### config.mk
export PLATFORM = ihp-sg13g2
export DESIGN_NAME = weight_load_sequencer
export DESIGN_NICKNAME = d
export VERILOG_FILES = /design/src/rtl/weight_load_sequencer.sv
export SDC_FILE = /design/constraint.sdc
export NUM_CORES = 1
export LEC_CHECK = 0
export BUFFER_PORTS_ARGS = -buffer_cell sg13g2_buf_2
export CAP_MARGIN = 20
export CORE_MARGIN = 24
export CORE_UTILIZATION = 50
export DETAILED_ROUTE_END_ITERATION = 8
export HOLD_SLACK_MARGIN = 0.12
export PLACE_DENSITY_LB_ADDON = 0.3
export SYNTH_ARGS = -nofsm -noshare
export SYNTH_HDL_FRONTEND = slang
export SYNTH_SLANG_ARGS = --single-unit
### constraint.sdc
create_clock -name clk -period 1.24 [get_ports clk]
set_input_delay 0.186 -clock clk [delete_from_list [all_inputs] [get_ports clk]]
set_output_delay 0.186 -clock clk [all_outputs]
set_load 0.01 [all_outputs]
### src/rtl/weight_load_sequencer.sv
// Streams the full parameter set from one valid/ready source into layer memories.
// Latency: a beat accepted at edge N is written in cycle N+1. s_ready is held high only while a load is in progress.
module weight_load_sequencer #(
  parameter int N_K1      = 90,
  parameter int N_O1      = 18,
  parameter int N_K2      = 1080,
  parameter int N_O2      = 60,
  parameter int N_FC      = 10,
  parameter int FC_CHUNKS = 48
) (
  input  logic        clk,
  input  logic        rst_n,
  input  logic        start,
  input  logic        s_valid,
  output logic        s_ready,
  input  logic [24:0] s_data,
  output logic        wr_valid,
  output logic [1:0]  wr_layer,
  output logic        wr_kind,
  output logic [10:0] wr_addr,
  output logic [5:0]  wr_chunk,
  output logic [24:0] wr_data,
  output logic        weights_loaded,
  output logic        load_done
);

  typedef enum logic [2:0] {IDLE, L1K, L1O, L2K, L2O, FCO, FCB, DONE} state_t;

  state_t      state_q, state_d;
  logic [10:0] addr_q, addr_d;
  logic [5:0]  chunk_q, chunk_d;
  logic        s_ready_q, s_ready_d;
  logic        wr_valid_q, wr_valid_d;
  logic [1:0]  wr_layer_q, wr_layer_d;
  logic        wr_kind_q, wr_kind_d;
  logic [10:0] wr_addr_q, wr_addr_d;
  logic [5:0]  wr_chunk_q, wr_chunk_d;
  logic [24:0] wr_data_q, wr_data_d;
  logic        loaded_q, loaded_d;
  logic        load_done_q, load_done_d;

  logic        accept;
  logic        sec_last;
  state_t      sec_next;
  logic [24:0] off_data, fcb_data;

  assign accept   = s_valid & s_ready_q;
  assign off_data = {17'b0, s_data[7:0]};
  assign fcb_data = {5'b0, s_data[19:0]};

  always_comb begin
    state_d     = state_q;
    addr_d      = addr_q;
    chunk_d     = chunk_q;
    wr_valid_d  = 1'b0;
    wr_layer_d  = wr_layer_q;
    wr_kind_d   = wr_kind_q;
    wr_addr_d   = wr_addr_q;
    wr_chunk_d  = wr_chunk_q;
    wr_data_d   = wr_data_q;
    loaded_d    = loaded_q;
    load_done_d = 1'b0;
    sec_last    = 1'b0;
    sec_next    = state_q;

    case (state_q)
      L1K: begin wr_layer_d = 2'd1; wr_kind_d = 1'b0; wr_data_d = s_data;
                 sec_last = (addr_q == 11'(N_K1 - 1)); sec_next = L1O; end
      L1O: begin wr_layer_d = 2'd1; wr_kind_d = 1'b1; wr_data_d = off_data;
                 sec_last = (addr_q == 11'(N_O1 - 1)); sec_next = L2K; end
      L2K: begin wr_layer_d = 2'd2; wr_kind_d = 1'b0; wr_data_d = s_data;
                 sec_last = (addr_q == 11'(N_K2 - 1)); sec_next = L2O; end
      L2O: begin wr_layer_d = 2'd2; wr_kind_d = 1'b1; wr_data_d = off_data;
                 sec_last = (addr_q == 11'(N_O2 - 1)); sec_next = FCO; end
      FCO: begin wr_layer_d = 2'd3; wr_kind_d = 1'b1; wr_data_d = off_data;
                 sec_last = (addr_q == 11'(N_FC - 1)); sec_next = FCB; end
      FCB: begin wr_layer_d = 2'd3; wr_kind_d = 1'b0; wr_data_d = fcb_data; end
      default: ;
    endcase

    if (state_q == IDLE || state_q == DONE) begin
      // Field registers keep stale values here; only wr_valid qualifies them.
      wr_layer_d = wr_layer_q;
      wr_kind_d  = wr_kind_q;
      wr_data_d  = wr_data_q;
      if (start) begin
        state_d  = L1K;
        addr_d   = '0;
        chunk_d  = '0;
        loaded_d = 1'b0;
      end
    end else if (!accept) begin
      wr_layer_d = wr_layer_q;
      wr_kind_d  = wr_kind_q;
      wr_data_d  = wr_data_q;
    end else begin
      wr_valid_d = 1'b1;
      wr_addr_d  = addr_q;
      wr_chunk_d = (state_q == FCB) ? chunk_q : 6'd0;
      if (state_q == FCB) begin
        // Chunk is the inner index, row (addr) the outer one.
        if (chunk_q == 6'(FC_CHUNKS - 1)) begin
          chunk_d = '0;
          if (addr_q == 11'(N_FC - 1)) begin
            state_d     = DONE;
            addr_d      = '0;
            loaded_d    = 1'b1;
            load_done_d = 1'b1;
          end else begin
            addr_d = addr_q + 11'd1;
          end
        end else begin
          chunk_d = chunk_q + 6'd1;
        end
      end else if (sec_last) begin
        state_d = sec_next;
        addr_d  = '0;
      end else begin
        addr_d = addr_q + 11'd1;
      end
    end

    s_ready_d = (state_d != IDLE) && (state_d != DONE);
  end

  always_ff @(posedge clk) begin
    if (!rst_n) begin
      state_q     <= IDLE;
      addr_q      <= '0;
      chunk_q     <= '0;
      s_ready_q   <= 1'b0;
      wr_valid_q  <= 1'b0;
      wr_layer_q  <= '0;
      wr_kind_q   <= 1'b0;
      wr_addr_q   <= '0;
      wr_chunk_q  <= '0;
      wr_data_q   <= '0;
      loaded_q    <= 1'b0;
      load_done_q <= 1'b0;
    end else begin
      state_q     <= state_d;
      addr_q      <= addr_d;
      chunk_q     <= chunk_d;
      s_ready_q   <= s_ready_d;
      wr_valid_q  <= wr_valid_d;
      wr_layer_q  <= wr_layer_d;
      wr_kind_q   <= wr_kind_d;
      wr_addr_q   <= wr_addr_d;
      wr_chunk_q  <= wr_chunk_d;
      wr_data_q   <= wr_data_d;
      loaded_q    <= loaded_d;
      load_done_q <= load_done_d;
    end
  end

  assign s_ready        = s_ready_q;
  assign wr_valid       = wr_valid_q;
  assign wr_layer       = wr_layer_q;
  assign wr_kind        = wr_kind_q;
  assign wr_addr        = wr_addr_q;
  assign wr_chunk       = wr_chunk_q;
  assign wr_data        = wr_data_q;
  assign weights_loaded = loaded_q;
  assign load_done      = load_done_q;

endmodule

* After elaboration in Yosys (flattened, before gate mapping)
Cells that the tools add are included.
** Operators by class
- Add/subtract/negate cells :: 2
- Bitwise gates (word level) :: 6
- Reductions and logical operators :: 26
- Equality and inequality tests :: 16
- Muxes and demuxes :: 33
** Operators by type and width (number)
- $mux W11 :: 7
- $pmux W25 S3 :: 1
- $mux W6 :: 6
- $mux W3 :: 7
- $pmux W3 S5 :: 1
- $reduce_and A3 Y1 :: 5
- $eq A3 B3 Y1 const B :: 4
- $add A11 B1 Y11 const B :: 1
- $eq A11 B11 Y1 const B :: 1
- $eq A11 B4 Y1 const B :: 1
- $eq A11 B5 Y1 const B :: 1
- $eq A11 B6 Y1 const B :: 1
- $eq A11 B7 Y1 const B :: 1
- $reduce_bool A2 Y1 :: 5
- $reduce_or A2 Y1 :: 5
- $reduce_bool A3 Y1 :: 3
- $mux W1 :: 8
- $add A6 B1 Y6 const B :: 1
- $eq A3 B2 Y1 const B :: 2
- $eq A6 B6 Y1 const B :: 1
- $pmux W2 S3 :: 1
- $reduce_or A3 Y1 :: 2
- $not A1 Y1 :: 5
- $pmux W1 S5 :: 1
- other kinds (12) :: 12
** Storage, ports and cells
- Bits of input ports :: 29
- Output and inout bits :: 49
- Logic and storage cells :: 95
- Flip-flop bits (word level) :: 69

* Longest topological paths before layout
Gate-level depths: netlist (run 1).
- Depth in word-level cells :: 8
- Gate-level depth with buffers :: 10
- Depth with buffers taken out :: 7

* Least setup slack after synthesis (run 1)
Ideal clock, no wire load.
- Path kind :: register to register
- Start :: register state_q[1]
- End :: register s_ready_q (netlist: s_ready)
- Buffers on the path :: 2
- Cell stages (with the launch flop) :: 10
- Arrival time :: 1.222 ns
- Data required time :: 1.111 ns
- Slack :: -0.110 ns
- Path through :: dfrbpq_1 -> buf_8 -> or3_1 -> buf_4 -> nand2_1 -> nor4_2 -> nand3b_1 -> or4_1 -> a221oi_1 -> a21oi_1
** On the way
- Longest elaborated chain between the ends :: 8
** Ends and longest elaborated chain
- from (decl) :: line 29 : state_t state_q, state_d;
- from (signal assigned) :: line 141 : state_q <= state_d;
- $eq A3 B3 Y1, or another cell as far along :: line 66 : case (state_q)
- $pmux W3 S5 or $pmux W1 S5 (tied branches) :: line 66
- $mux W3 :: line 115 : end else if (sec_last) begin
- $mux W3 :: line 100 : if (state_q == FCB) begin
- $mux W3 :: line 92 : end else if (!accept) begin
- $mux W3 (*) :: line 81 : if (state_q == IDLE || state_q == DONE) begin
- $ne A3 B3 Y1 or $reduce_bool A3 Y1 (tied branches) :: line 123 : s_ready_d = (state_d != IDLE) && (state_d != DONE);
- $logic_and A1 B1 Y1 (*) :: line 123
- to (signal assigned) :: line 144 : s_ready_q <= s_ready_d;
- to (decl) :: line 32 : logic s_ready_q, s_ready_d;
Every way passes the cells marked *; elsewhere a longest branch is shown, timed or not.
A chain may end at the register's enable or synchronous reset.

* Worst setup path after layout (run 1)
- Start :: register state_q[2]
- End :: register s_ready_q (netlist: s_ready)
Same word-level chain as after synthesis.

==> results of run 1 <==
## area by class of cell
class	count	area [um^2]
tie cells	69	501
clock inverters	11	59.9
repair buffers	236	2550
clock buffers	17	392
fillers	391	2020
inverters	11	59.9
flip-flops and latches	69	3390
multi-input cells	277	2810
## per-stage QoR
stage          TNS [ns]  hold slack [ns]  util [%]  cells
2_1_floorplan    -0.155            0.273         -    451
3_3_place_gp      -2.77            0.281      67.9    604
3_5_place_dp      -4.83            0.286      67.9    604
4_1_cts           -3.83            0.235      80.9    684
5_1_grt          -12.05            0.263      82.8    690
6_report          -6.60            0.267      82.8    690
## metal layers
layer	wire (um)	vias to the layer above	GRT usage (%)
Metal5	6	-	0
Metal4	1500	2	0.507
Metal3	6300	225	12.0
Metal2	9710	1732	24.9
Metal1	-	1900	-
## cells by family (layout without fill, tap and decap cells)
logic type	Yosys count	in the layout	synth area share (%)
xor+xnor	14	14	3.26
other cells	1	69	0.117
simple gates	180	180	24.1
buf+inv	36	275	4.84
compound gates	82	82	13.1
mux	1	1	0.291
flops	69	69	54.3
## where the power goes
group	internal, mW	total, mW	switching, mW
Sequential	3.04	3.06	0.0131
Clock	0.998	1.65	0.654
Combinational	0.180	0.361	0.181
Total	4.22	5.07	0.848
## placed cells by master (no fill, tap or decap), types with 4 or more instances in the layout
| master | synthesis | layout |
|---|---|---|
| sg13g2_xnor2_1 | 6 | 6 |
| sg13g2_o21ai_1 | 13 | 13 |
| sg13g2_nand2_1 | 63 | 36 |
| sg13g2_a221oi_1 | 5 | 5 |
| sg13g2_buf_4 | 1 | 5 |
| sg13g2_inv_1 | 11 | 22 |
| sg13g2_buf_8 | 3 | 33 |
| sg13g2_and2_1 | 9 | 8 |
| sg13g2_buf_2 | 2 | 99 |
| sg13g2_nor3_2 | 0 | 5 |
| sg13g2_nand3_1 | 24 | 24 |
| sg13g2_nor4_2 | 2 | 4 |
| sg13g2_nor2_2 | 2 | 14 |
| sg13g2_nand2_2 | 1 | 28 |
| sg13g2_xor2_1 | 8 | 8 |
| sg13g2_a22oi_1 | 16 | 16 |
| sg13g2_a21oi_1 | 44 | 33 |
| sg13g2_buf_1 | 19 | 87 |
| sg13g2_nor2_1 | 47 | 35 |
| sg13g2_a21oi_2 | 1 | 12 |
| sg13g2_nor2b_1 | 5 | 5 |
| sg13g2_dlygate4sd3_1 | 0 | 26 |
| sg13g2_dfrbpq_1 | 69 | 66 |
| sg13g2_tiehi | 1 | 69 |
## critical path, delay by kind of cell, from the launching register on
kind                   cells  cell delay [ns]
AOI/OAI and AO/OA          4             0.62
DFF                        1             0.23
and+or+nand+nor            2             0.36
buffers and inverters      2             0.16
## sequential cells by signal (all words and copies together) (netlist names)
register / count
s_ready: 1
state_q: 3
wr_kind: 1
addr_q: 11
wr_chunk: 6
wr_layer: 2
wr_valid: 1
wr_addr: 11
load_done: 1
chunk_q: 6
weights_loaded: 1
wr_data: 25
## worst max path at each step
| stage | to | depth (start not counted) |
|---|---|---|
| finish | s_ready$_SDFF_PN0_ | 8 |
| global route | s_ready$_SDFF_PN0_ | 8 |
| CTS | s_ready$_SDFF_PN0_ | 8 |
| detailed placement | s_ready$_SDFF_PN0_ | 8 |
| global placement | wr_data[24]$_SDFFE_PN0P_ | 8 |
| floorplan | addr_q[8]$_SDFFE_PN0P_ | 9 |
## what timing repair did
item	4_1_cts	5_1_grt
hold buffers	26	0
hold endpoints to repair	29	0
gates resized for setup	81	31
pin swaps	53	25
setup endpoints to repair	64	67
setup buffers	27	12
==> summary by stage, run 1 <==
Run status
The flow ran to the end, but the final reports show violations. The final reports fail on fanout limit, setup timing.

Detailed routing
The via count is 3,859. The final layout contains routed wiring with a total length of 17,500 um. The post-detailed-route count of antenna-violating nets is 0. The via-per-instance ratio is 5.59. The detailed-router iteration count before antenna repair is 5. The detailed router's first-iteration violation count is 377. For this run, design rule violations remaining after detail routing come to 0. After detailed routing, the average wire length per cell comes to 25.4 um.

Floorplan
78 I/O pins were placed. Measured along the x axis, the die boundary spans 160 um. The floorplan step defined a core boundary enclosing 11,800 um^2. The die covers 25,500 um^2. The floorplan die height is 160 um. Once the floorplan was initialized, standard cells occupied 52.8% of the core. The cell row count is 28. The well-tap cell count is 0.

Global routing
The first global-routing pass estimated 25,800 um of wire. The total overflow left after global routing is 0. Global routing used 8.94% of the available tracks across all layers. The number of global-route vias before repair is 3,753.

The number of antenna violations at the first check in global routing is 0. The pin count of the biggest net entering global routing is 17.

STA
Headroom to the max-slew limit came out at 85.6%. The max-fanout violation count was 1. Setup repair after global routing could not meet its margin everywhere. The final clock period utilization by the worst path is 121%. The setup-violating endpoint count in the final report is 61. The actual transition at the worst max-transition pin is 0.360 ns. Once routing completed, OpenROAD measured the worst setup slack at -0.265 ns.

The post-route minimum period is 1.51 ns. On the final layout, the worst clock skew is 0.0100 ns. The final-report max-slew violation count is 0. Timing would allow up to 664 MHz. The hold violation count in the final report is 0.

Worst hold path
The worst hold path cell count is 6. The class of the worst hold path is in2reg. The startpoint identified for the worst hold timing path is s_valid.

The worst hold path terminates at wr_layer[1]$_SDFFE_PN0P_.

Cells and area
The number of antenna diodes in the final layout is 0. The cell area after layout is 9760 um^2. In the final design database the tool counted 710 nets. Cells with a size suffix above 1 make up 30.6% of the layout. The layout overhead on the synthesized area is 56.7%.

Pwr
The total power per unit cell area is 519 nW/um^2. The cell leakage power is 216 nW. The worst-case IR drop observed on VDD is 7030 uV. The design draws 5.07 mW.

Critical path
For this run, the slowest stage of the critical path takes 0.23 ns. The worst setup path is launched from a register. The setup slack of the worst register-to-register path is -0.27 ns. The most used cell along the critical path is sg13g2_a221oi_1.

The endpoint kind of the worst setup timing path is a register. The number of cells on the worst reg-to-reg path is 8. The required time at the endpoint of the critical path is 1.44 ns. The critical-path cell with the highest stage delay is sg13g2_dfrbpq_2. The worst setup path is of the reg2reg kind. The capture instance of the worst register-to-register path is s_ready$_SDFF_PN0_. The worst register-to-register path begins at state_q[2]$_SDFF_PN0_. The signal on the critical path passes through buf_8, inv_1, a221oi_1, a21o_1, nand3b_1, or4_1, a221oi_1, a21oi_1. The data arrival time at the worst-slack endpoint is 1.71 ns. Of all nets on the critical path, the largest fanout is 7. The most critical setup path has its startpoint at state_q[2]$_SDFF_PN0_.

Clock network
The longest clock path from root to sink contains 2 buffers. At the later pin of the worst-skew pair, clock insertion delay measures 0.34 ns. The clock buffer count from CTS is 17. The clock tree from TritonCTS is built. The clock tree synthesis step divided the H-tree into 4 levels.

The clock tree root driver cell is sg13g2_buf_4. The total number of clock tree sinks is 69. After clock tree synthesis, the clock-pin slew on the worst setup and hold paths is 0.04 ns.

Yosys
By area the synthesized netlist is led by sg13g2_dfrbpq_1, sg13g2_nand2_1, sg13g2_a21oi_1. The dominant cell type by area after synthesis is sg13g2_dfrbpq_1. In the synthesized netlist the dominant register cell turns out to be sg13g2_dfrbpq_1. The flip-flop and latch count after synthesis is 69.

For this run, the register share of the synthesized area comes to 54.3%. Yosys instantiated no cell more often than sg13g2_dfrbpq_1. The post-synthesis cell count is 383.

The share of synthesized area in the top cell type comes to 54.3%. The total number of yosys warnings is 1. The mapped netlist covers 6230 um^2.

The post-synthesis cell type count is 35. The mean post-synth cell area is 16.3 um^2. Sorting the synthesized cells by how often they occur yields sg13g2_dfrbpq_1, sg13g2_nand2_1, sg13g2_nor2_1.

Placement
The placement-stage cell area is 8000 um^2. The worst slack at placement is -0.184 ns. The final weighted congestion of routability-driven global placement is 0.535. Input and output buffers added on the ports amount to 77. The sum of net half-perimeters after detailed placement is 11,200 um.

Run
The number of maximum-capacitance constraint violations is 0.
Note: power is estimated with default switching activity, not from simulation.
==> inputs of run 2 (changes only) <==
ABC_AREA = 1   (was not set)
CORE_UTILIZATION = 49   (was 50)
SLEW_MARGIN = 20   (was not set)
==> run 2 against run 1 <==
  * Utilization down 2.6 points
  * Area after synthesis fell by 3.9%
  * Via count fell by 2.7%
  * The run still ends with fanout limit, setup timing unresolved
  * Clock skew is 0.0018 ns lower
==> summary by stage, run 2 <==
Run status
The run finished, with violations left. The checks that failed: fanout limit, setup timing.

STA
The hold violation count in the final report is 0. The post-route minimum period is 1.50 ns. Of the available clock period, the critical path in the final layout requires 121%. The post-route clock skew is 0.00818 ns.

For this run, the top clock speed supported by timing is 665 MHz. Setup repair after global routing could not meet its margin everywhere. The actual transition at the worst max-transition pin is 0.249 ns.

The max-fanout violation count was 1. Setup violations remaining at the end of the flow were counted as 24. The final worst setup slack is -0.264 ns.

Headroom to the max-slew limit came out at 90.1%. The final-report max-slew violation count came to 0.

Floorplan
From left edge to right edge, the die measures 159 um. The initialized floorplan defines 28 standard-cell rows. The die is 159 um tall. For this configuration, the core starts out at a cell density of 51.2%. Tap insertion was completed with 0 tapcells. The area inside the core boundary is 11,700 um^2. The die area is 25,100 um^2. The I/O pin count is 78.

Critical path
The critical path start-end classification is reg2reg. STA classifies the critical path startpoint as a register. Data on the critical path arrives at its endpoint at 1.72 ns. Of all nets on the critical path, the largest fanout is 5.

STA classifies the critical path endpoint as a register. The required time at the endpoint of the critical path is 1.46 ns.

Yosys
The flip-flop and latch count after synthesis is 69. A synthesized cell averages 15.5 um^2. In the synthesized netlist, the cells that appear most often are sg13g2_dfrbpq_1, sg13g2_inv_1, sg13g2_nand2_1. The netlist area before placement is 5990 um^2. The cell with the most instances after synthesis is sg13g2_dfrbpq_1. Sorting the synthesized cells by area gives the leading types as sg13g2_dfrbpq_1, sg13g2_nand2_1, sg13g2_nor2_1.

Summed over its instances, the top area cell type makes up 56.5% of the synthesized netlist area. The dominant cell type by area after synthesis is sg13g2_dfrbpq_1. The dominant register cell in the synthesized netlist is sg13g2_dfrbpq_1. The netlist uses 28 different library cells.

After technology mapping, the gate count stands at 387. The total number of yosys warnings is 1. The fraction of the yosys area taken by sequential cells is 56.5%.

Pwr
Overall power consumption after layout is estimated at 5.14 mW. In this run the power density over the cells is 549 nW/um^2. VDD sags by at most 11,200 uV. The cell leakage power is 223 nW.

Clock network
TritonCTS built the clock tree. The clock reaches the later pin of the worst-skew pair after 0.34 ns. The total number of H-tree levels is 4.

Clock tree synthesis selected as its root buffer the cell sg13g2_buf_4. The clock-pin slew on the worst setup and hold paths is 0.04 ns. The total number of clock tree sinks is 69. No sink is reached through more buffers than the 2 on the longest clock path.

The clock buffer count from CTS is 17.

Cells and area
Leaving out fill and tap cells, the most frequent cell in the layout is sg13g2_buf_1. The repair_antennas step left the layout with diodes totalling 0. The ratio of cells with drive above 1 in the final layout is 28.8%. The number of flip-flops under the largest register name is 25. The area growth from synthesis to layout is 56.5%. In the layout the commonest cells are sg13g2_buf_1, sg13g2_buf_2, sg13g2_tiehi.

The number of nets in the final layout is 726.

Placement
The total of buffers placed on input and output ports is 77. The final weighted congestion of routability-driven global placement is 0.542. The worst slack at placement is -0.213 ns. The sum of net half-perimeters after detailed placement is 11,000 um.

Run
The number of maximum-capacitance constraint violations is 0.

Detailed routing
The total routed wire length on the Metal2 layer is 8650 um. For this run, the detailed router's first-pass iteration total came to 5. The Metal3 wire length is 5930 um. The detail route stage leaves a number of antenna-violating nets equal to 0. The overall routed net length is 15,900 um. Dividing the detail-routed via count by the number of cells gives 5.32. Dividing the detail-routed wire length by the instance count gives 22.5 um.

The routed design uses 1280 um of Metal4 wire. After detailed routing, the number of remaining DRC violations is 0. The detailed router finished its first iteration with 319 violations. The via count is 3,753.

Global routing
The total global routing track utilization is 8.20%. The first-pass GRT wire length is 23,700 um. The number of global-route vias before repair came to 3,616.

The number of antenna violations at the first check in global routing came to 0. Entering global routing, the biggest net connects 17 pins. Summed over all layers, the global routing overflow is 0.

Worst hold path
The worst hold path belongs to the class in2reg.
[run 2: cell count changes after synthesis, moves of 4 or more]
cell,delta
sg13g2_a221oi_1,-5
sg13g2_nor3_1,+11
sg13g2_a22oi_1,-4
sg13g2_o21ai_1,+21
sg13g2_inv_1,+38
sg13g2_xnor2_1,-5
sg13g2_nand3_1,+10
sg13g2_a21oi_1,-10
sg13g2_and2_1,-8
sg13g2_buf_1,-6
sg13g2_xor2_1,-8
sg13g2_nand2_1,-16
[run 2: worst paths after layout]
| path | cells after the start | startpoint | slack (ns) | to |
|---|---|---|---|---|
| worst max-delay path | 14 | state_q[1]$_SDFF_PN0_ | -0.26 | s_ready$_SDFF_PN0_ |
| worst min-delay path | 5 | start | 0.21 | addr_q[2]$_SDFFE_PN0P_ |
| worst max register to register | 14 | state_q[1]$_SDFF_PN0_ | -0.26 | s_ready$_SDFF_PN0_ |
| worst min register to register | 2 | wr_data[1]$_SDFFE_PN0P_ | 0.29 | wr_data[1]$_SDFFE_PN0P_ |
[run 2: cell type report]
class	instances	area, um^2
inverters	52	312
flip-flops and latches	69	3390
fillers	439	2320
clock inverters	11	59.9
clock buffers	17	392
repair buffers	239	2280
multi-input cells	249	2440
tie cells	69	501
[run 2: report_power, final]
part | internal (mW) | switching (mW) | total (mW)
registers | 3.07 | 0.0188 | 3.09
logic | 0.185 | 0.216 | 0.401
clock network | 0.998 | 0.649 | 1.65
total | 4.26 | 0.885 | 5.14
[run 2: cells by family after synthesis]
group | after synthesis | synth area share (%)
buffers and inverters | 68 | 7.24
other | 1 | 0.121
flip-flops | 69 | 56.5
AND/OR/NAND/NOR | 168 | 23.5
AO/OA/AOI/OAI | 80 | 12.5
XOR/XNOR | 1 | 0.242
[run 2: metal layers]
metal   vias up  track usage, %  share of wire, %
Metal1     1897               -                 -
Metal2     1675            22.6                54
Metal3      179            11.1                37
Metal4        2           0.455               8.1
Metal5        -               0             0.082
[run 2: repair_timing]
item                                    CTS  global route
endpoints found under the hold margin    26             0
setup buffers                            27             8
gates resized for setup                  39            57
pin swaps                                19            26
endpoints found under the setup margin   50            66
hold buffers                             27             0
[run 2: through the flow]
| step | hold WS, ns | util, % | cells | area (um^2) | setup TNS, ns |
|---|---|---|---|---|---|
| final | 0.209 | 80.2 | 706 | 9370 | -3.17 |
| after global routing | 0.204 | 80.2 | 706 | 9370 | -6.28 |
| after CTS | 0.236 | 77.8 | 702 | 9090 | -1.29 |
| after detailed placement | 0.277 | 67.3 | 624 | 7870 | -3.45 |
| after global placement | 0.275 | 67.3 | 624 | 7870 | -1.53 |
| after floorplan | 0.280 | - | 455 | 6510 | -1.05 |
[run 2: worst max-delay path: stages (launching register included)]
cell and delay, ns:
sg13g2_dfrbpq_2 0.22, sg13g2_buf_8 0.08, sg13g2_nand3_1 0.15, sg13g2_buf_1 0.13
sg13g2_nand3_1 0.06, sg13g2_nand3_1 0.11, sg13g2_nor2_2 0.07, sg13g2_nand2_2 0.07
sg13g2_nand2_2 0.07, sg13g2_nand2_2 0.06, sg13g2_nand3_1 0.06, sg13g2_nand3_1 0.16
sg13g2_nand2_2 0.07, sg13g2_nand2_2 0.05, sg13g2_nand2_2 0.04
==> inputs of run 3 (changes only) <==
RECOVER_POWER = 25   (was not set)
==> run 3 against run 2 <==
  * First-iteration DRC count up 3.1%
  * The run still ends with fanout limit, setup timing unresolved
  * Maximum frequency about the same
  * Largest cell class unchanged
  * Critical endpoint unchanged
  * Clock power hardly changed
  * Clock skew is essentially flat
  * Wire length about the same
==> summary by stage, run 3 (same netlist as run 2, synthesis figures left out) <==
Run status
The run finished, with violations left. The final reports fail on fanout limit, setup timing.

Cells and area
The layout overhead on the synthesized area is 55.8%. The register with the most flip-flops in the layout has 25 of them. The number of nets in the final layout is 726. The most frequent standard cell in the layout excluding fill and tap cells is sg13g2_buf_1.

The ratio of cells with drive above 1 in the final layout is 25.9%. The library cells used most frequently in the layout, excluding fill and tap cells, are sg13g2_buf_1, sg13g2_buf_2, sg13g2_tiehi. The cell area after layout is 9330 um^2. The post-route non-filler standard cell count is 706. The repair_antennas step left the layout with diodes totalling 0.

Placement
After legalization and detailed placement, the total HPWL measured 11,000 um. Before CTS, the worst setup slack after placement is -0.213 ns. After detailed placement, the total cell area comes to 7870 um^2. In this run, placement finished with an instance count of 624.

The count of buffers added on input and output ports is 77. Routability-driven placement finished with a final weighted congestion of 0.542.

Clock network
Clock-pin slew was measured on the worst setup and hold paths at 0.04 ns. The clock latency at the later pin of the worst-skew pair is 0.34 ns. The clock tree from TritonCTS is built.

Clock tree synthesis selected as its root buffer the cell sg13g2_buf_4. In this run, CTS created clock tree buffers numbering 17. The total number of H-tree levels is 4. For this design, the sink count on the clock tree is 69. The longest clock path from root to sink contains 2 buffers.

Detailed routing
The detailed router placed 3,744 vias in this run. In the routed design, unresolved DRC markers number 0. In this run the remaining antenna-violating nets after routing total 0.

After detailed routing, the average wire length per cell comes to 22.5 um. The overall routed net length is 15,900 um. The detailed router's first-iteration violation count is 329. The first TritonRoute pass finished after 5 iterations. The via-per-instance ratio is 5.30.

Pwr
The switching share of power is 17.2%. The total net switching power is 885 uW. The share of total power dissipated in combinational logic is 7.8%. The power share of the clock group is 32.1%.

The sequential fraction of design power is 60.2%. The cell-internal power is 4.25 mW. Across the VDD grid, the largest voltage drop is 11,400 uV. The total power per unit cell area is 551 nW/um^2.

The cell leakage power is 223 nW.

STA
Setup repair after global routing could not meet its margin everywhere. The timing-limited maximum frequency is 665 MHz. The post-route clock skew is 0.00818 ns. In the final timing run, aggregate negative setup slack is -3.19 ns. The final-report max-slew violation count is 0. Setup slack on the critical path of the routed design comes to -0.264 ns.

Setup violations remaining at the end of the flow were counted as 24. The post-route minimum period is 1.50 ns. The final clock period utilization by the worst path is 121%. The max-fanout violation count came to 1.

At the pin with the least slew margin, the transition time is 0.247 ns. The worst relative slew slack is 90.1%. The hold violation count in the final report is 0.

Critical path
The critical path start-end classification is reg2reg. The most used cell along the critical path is sg13g2_nand2_2. Traced cell by cell, the critical path runs through buf_8, nand3_1, buf_1, nand3_1, nand3_1, nor2_2, nand2_2, nand2_2, nand2_2, nand3_1, nand3_1, nand2_2, nand2_2, nand2_2. The critical-path maximum fanout is 5.

The worst setup path is launched from a register. The endpoint kind of the worst setup timing path is a register. The kind of cell with the highest combined delay on the critical path is simple AND/OR/NAND/NOR gates. The required time at the endpoint of the critical path is 1.46 ns. The worst path buffer plus inverter count is 2. Among all stages on the critical path, the largest delay is contributed by sg13g2_dfrbpq_2. STA puts the critical path data arrival time at 1.72 ns. In this design, the stage delay of the slowest critical-path cell is 0.22 ns.

Floorplan
The well-tap cell count is 0. The die is 159 um tall. The I/O pin count is 78. In this run the core area contains 28 standard-cell rows.

The floorplan step set the die width to 159 um. The die area is 25,100 um^2. The initial cell density of the core is 51.2%. The total area inside the core boundary comes to 11,700 um^2.

Global routing
Entering global routing, the biggest net connects 17 pins. The final global-route overflow total is 0. The number of antenna violations at the first check in global routing is 0. The number of global-route vias before repair is 3,616. Global routing consumed, over all layers together, 8.20% of the routing resources. The first-pass GRT wire length is 23,700 um.

Run
The number of maximum-capacitance constraint violations is 0.

Worst hold path
The class of the worst hold path is in2reg.
run 3: through the flow:
step	power, mW	util, %	hold slack (ns)
6_report	5.14	79.9	0.208
5_1_grt	5.29	79.9	0.204
4_1_cts	5.11	77.8	0.236
3_5_place_dp	3.40	67.3	0.277
3_3_place_gp	3.39	67.3	0.275
2_1_floorplan	3.27	-	0.280
run 3: repair_timing:
| action | CTS | global route |
|---|---|---|
| pin swaps | 19 | 26 |
| setup buffers | 27 | 8 |
| endpoints found under the hold margin | 26 | 0 |
| setup endpoints to repair | 50 | 66 |
| resized for setup | 39 | 57 |
| hold buffers | 27 | 0 |
run 3: area by class of cell:
cell class                 instances  area [um^2]
sequential                        69         3390
multi-input combinational        249         2440
fill                             448         2350
timing repair buffer             239         2240
tie                               69          501
clock buffer                      17          392
inverter                          52          312
clock inverter                    11         59.9
run 3: worst paths after layout:
kind                            from  slack (ns)  cells after the start                      end
max            state_q[1]$_SDFF_PN0_       -0.26                     14       s_ready$_SDFF_PN0_
max reg2reg    state_q[1]$_SDFF_PN0_       -0.26                     14       s_ready$_SDFF_PN0_
min                            start        0.21                      5   addr_q[2]$_SDFFE_PN0P_
min reg2reg  wr_data[1]$_SDFFE_PN0P_        0.28                      2  wr_data[1]$_SDFFE_PN0P_
run 3: power by group through the flow:
stage | clock [mW] | sequential [mW] | combinational [mW]
2_1_floorplan | 0 | 3.12 | 0.144
3_3_place_gp | 0 | 3.12 | 0.272
3_5_place_dp | 0 | 3.12 | 0.278
4_1_cts | 1.67 | 3.09 | 0.355
5_1_grt | 1.76 | 3.09 | 0.437
6_report | 1.65 | 3.09 | 0.398
run 3: layer usage:
layer | global-route usage [%] | vias up | routed length (um)
Metal1 | - | 1895 | -
Metal2 | 22.6 | 1671 | 8590
Metal3 | 11.1 | 176 | 5910
Metal4 | 0.455 | 2 | 1350
Metal5 | 0 | - | 13
run 3: worst reg2reg max path, stage delays in order (launching register included):
cell and delay (ns):
sg13g2_dfrbpq_2 0.22, sg13g2_buf_8 0.09, sg13g2_nand3_1 0.15, sg13g2_buf_1 0.13
sg13g2_nand3_1 0.06, sg13g2_nand3_1 0.11, sg13g2_nor2_2 0.07, sg13g2_nand2_2 0.07
sg13g2_nand2_2 0.07, sg13g2_nand2_2 0.06, sg13g2_nand3_1 0.06, sg13g2_nand3_1 0.16
sg13g2_nand2_2 0.07, sg13g2_nand2_2 0.05, sg13g2_nand2_2 0.04
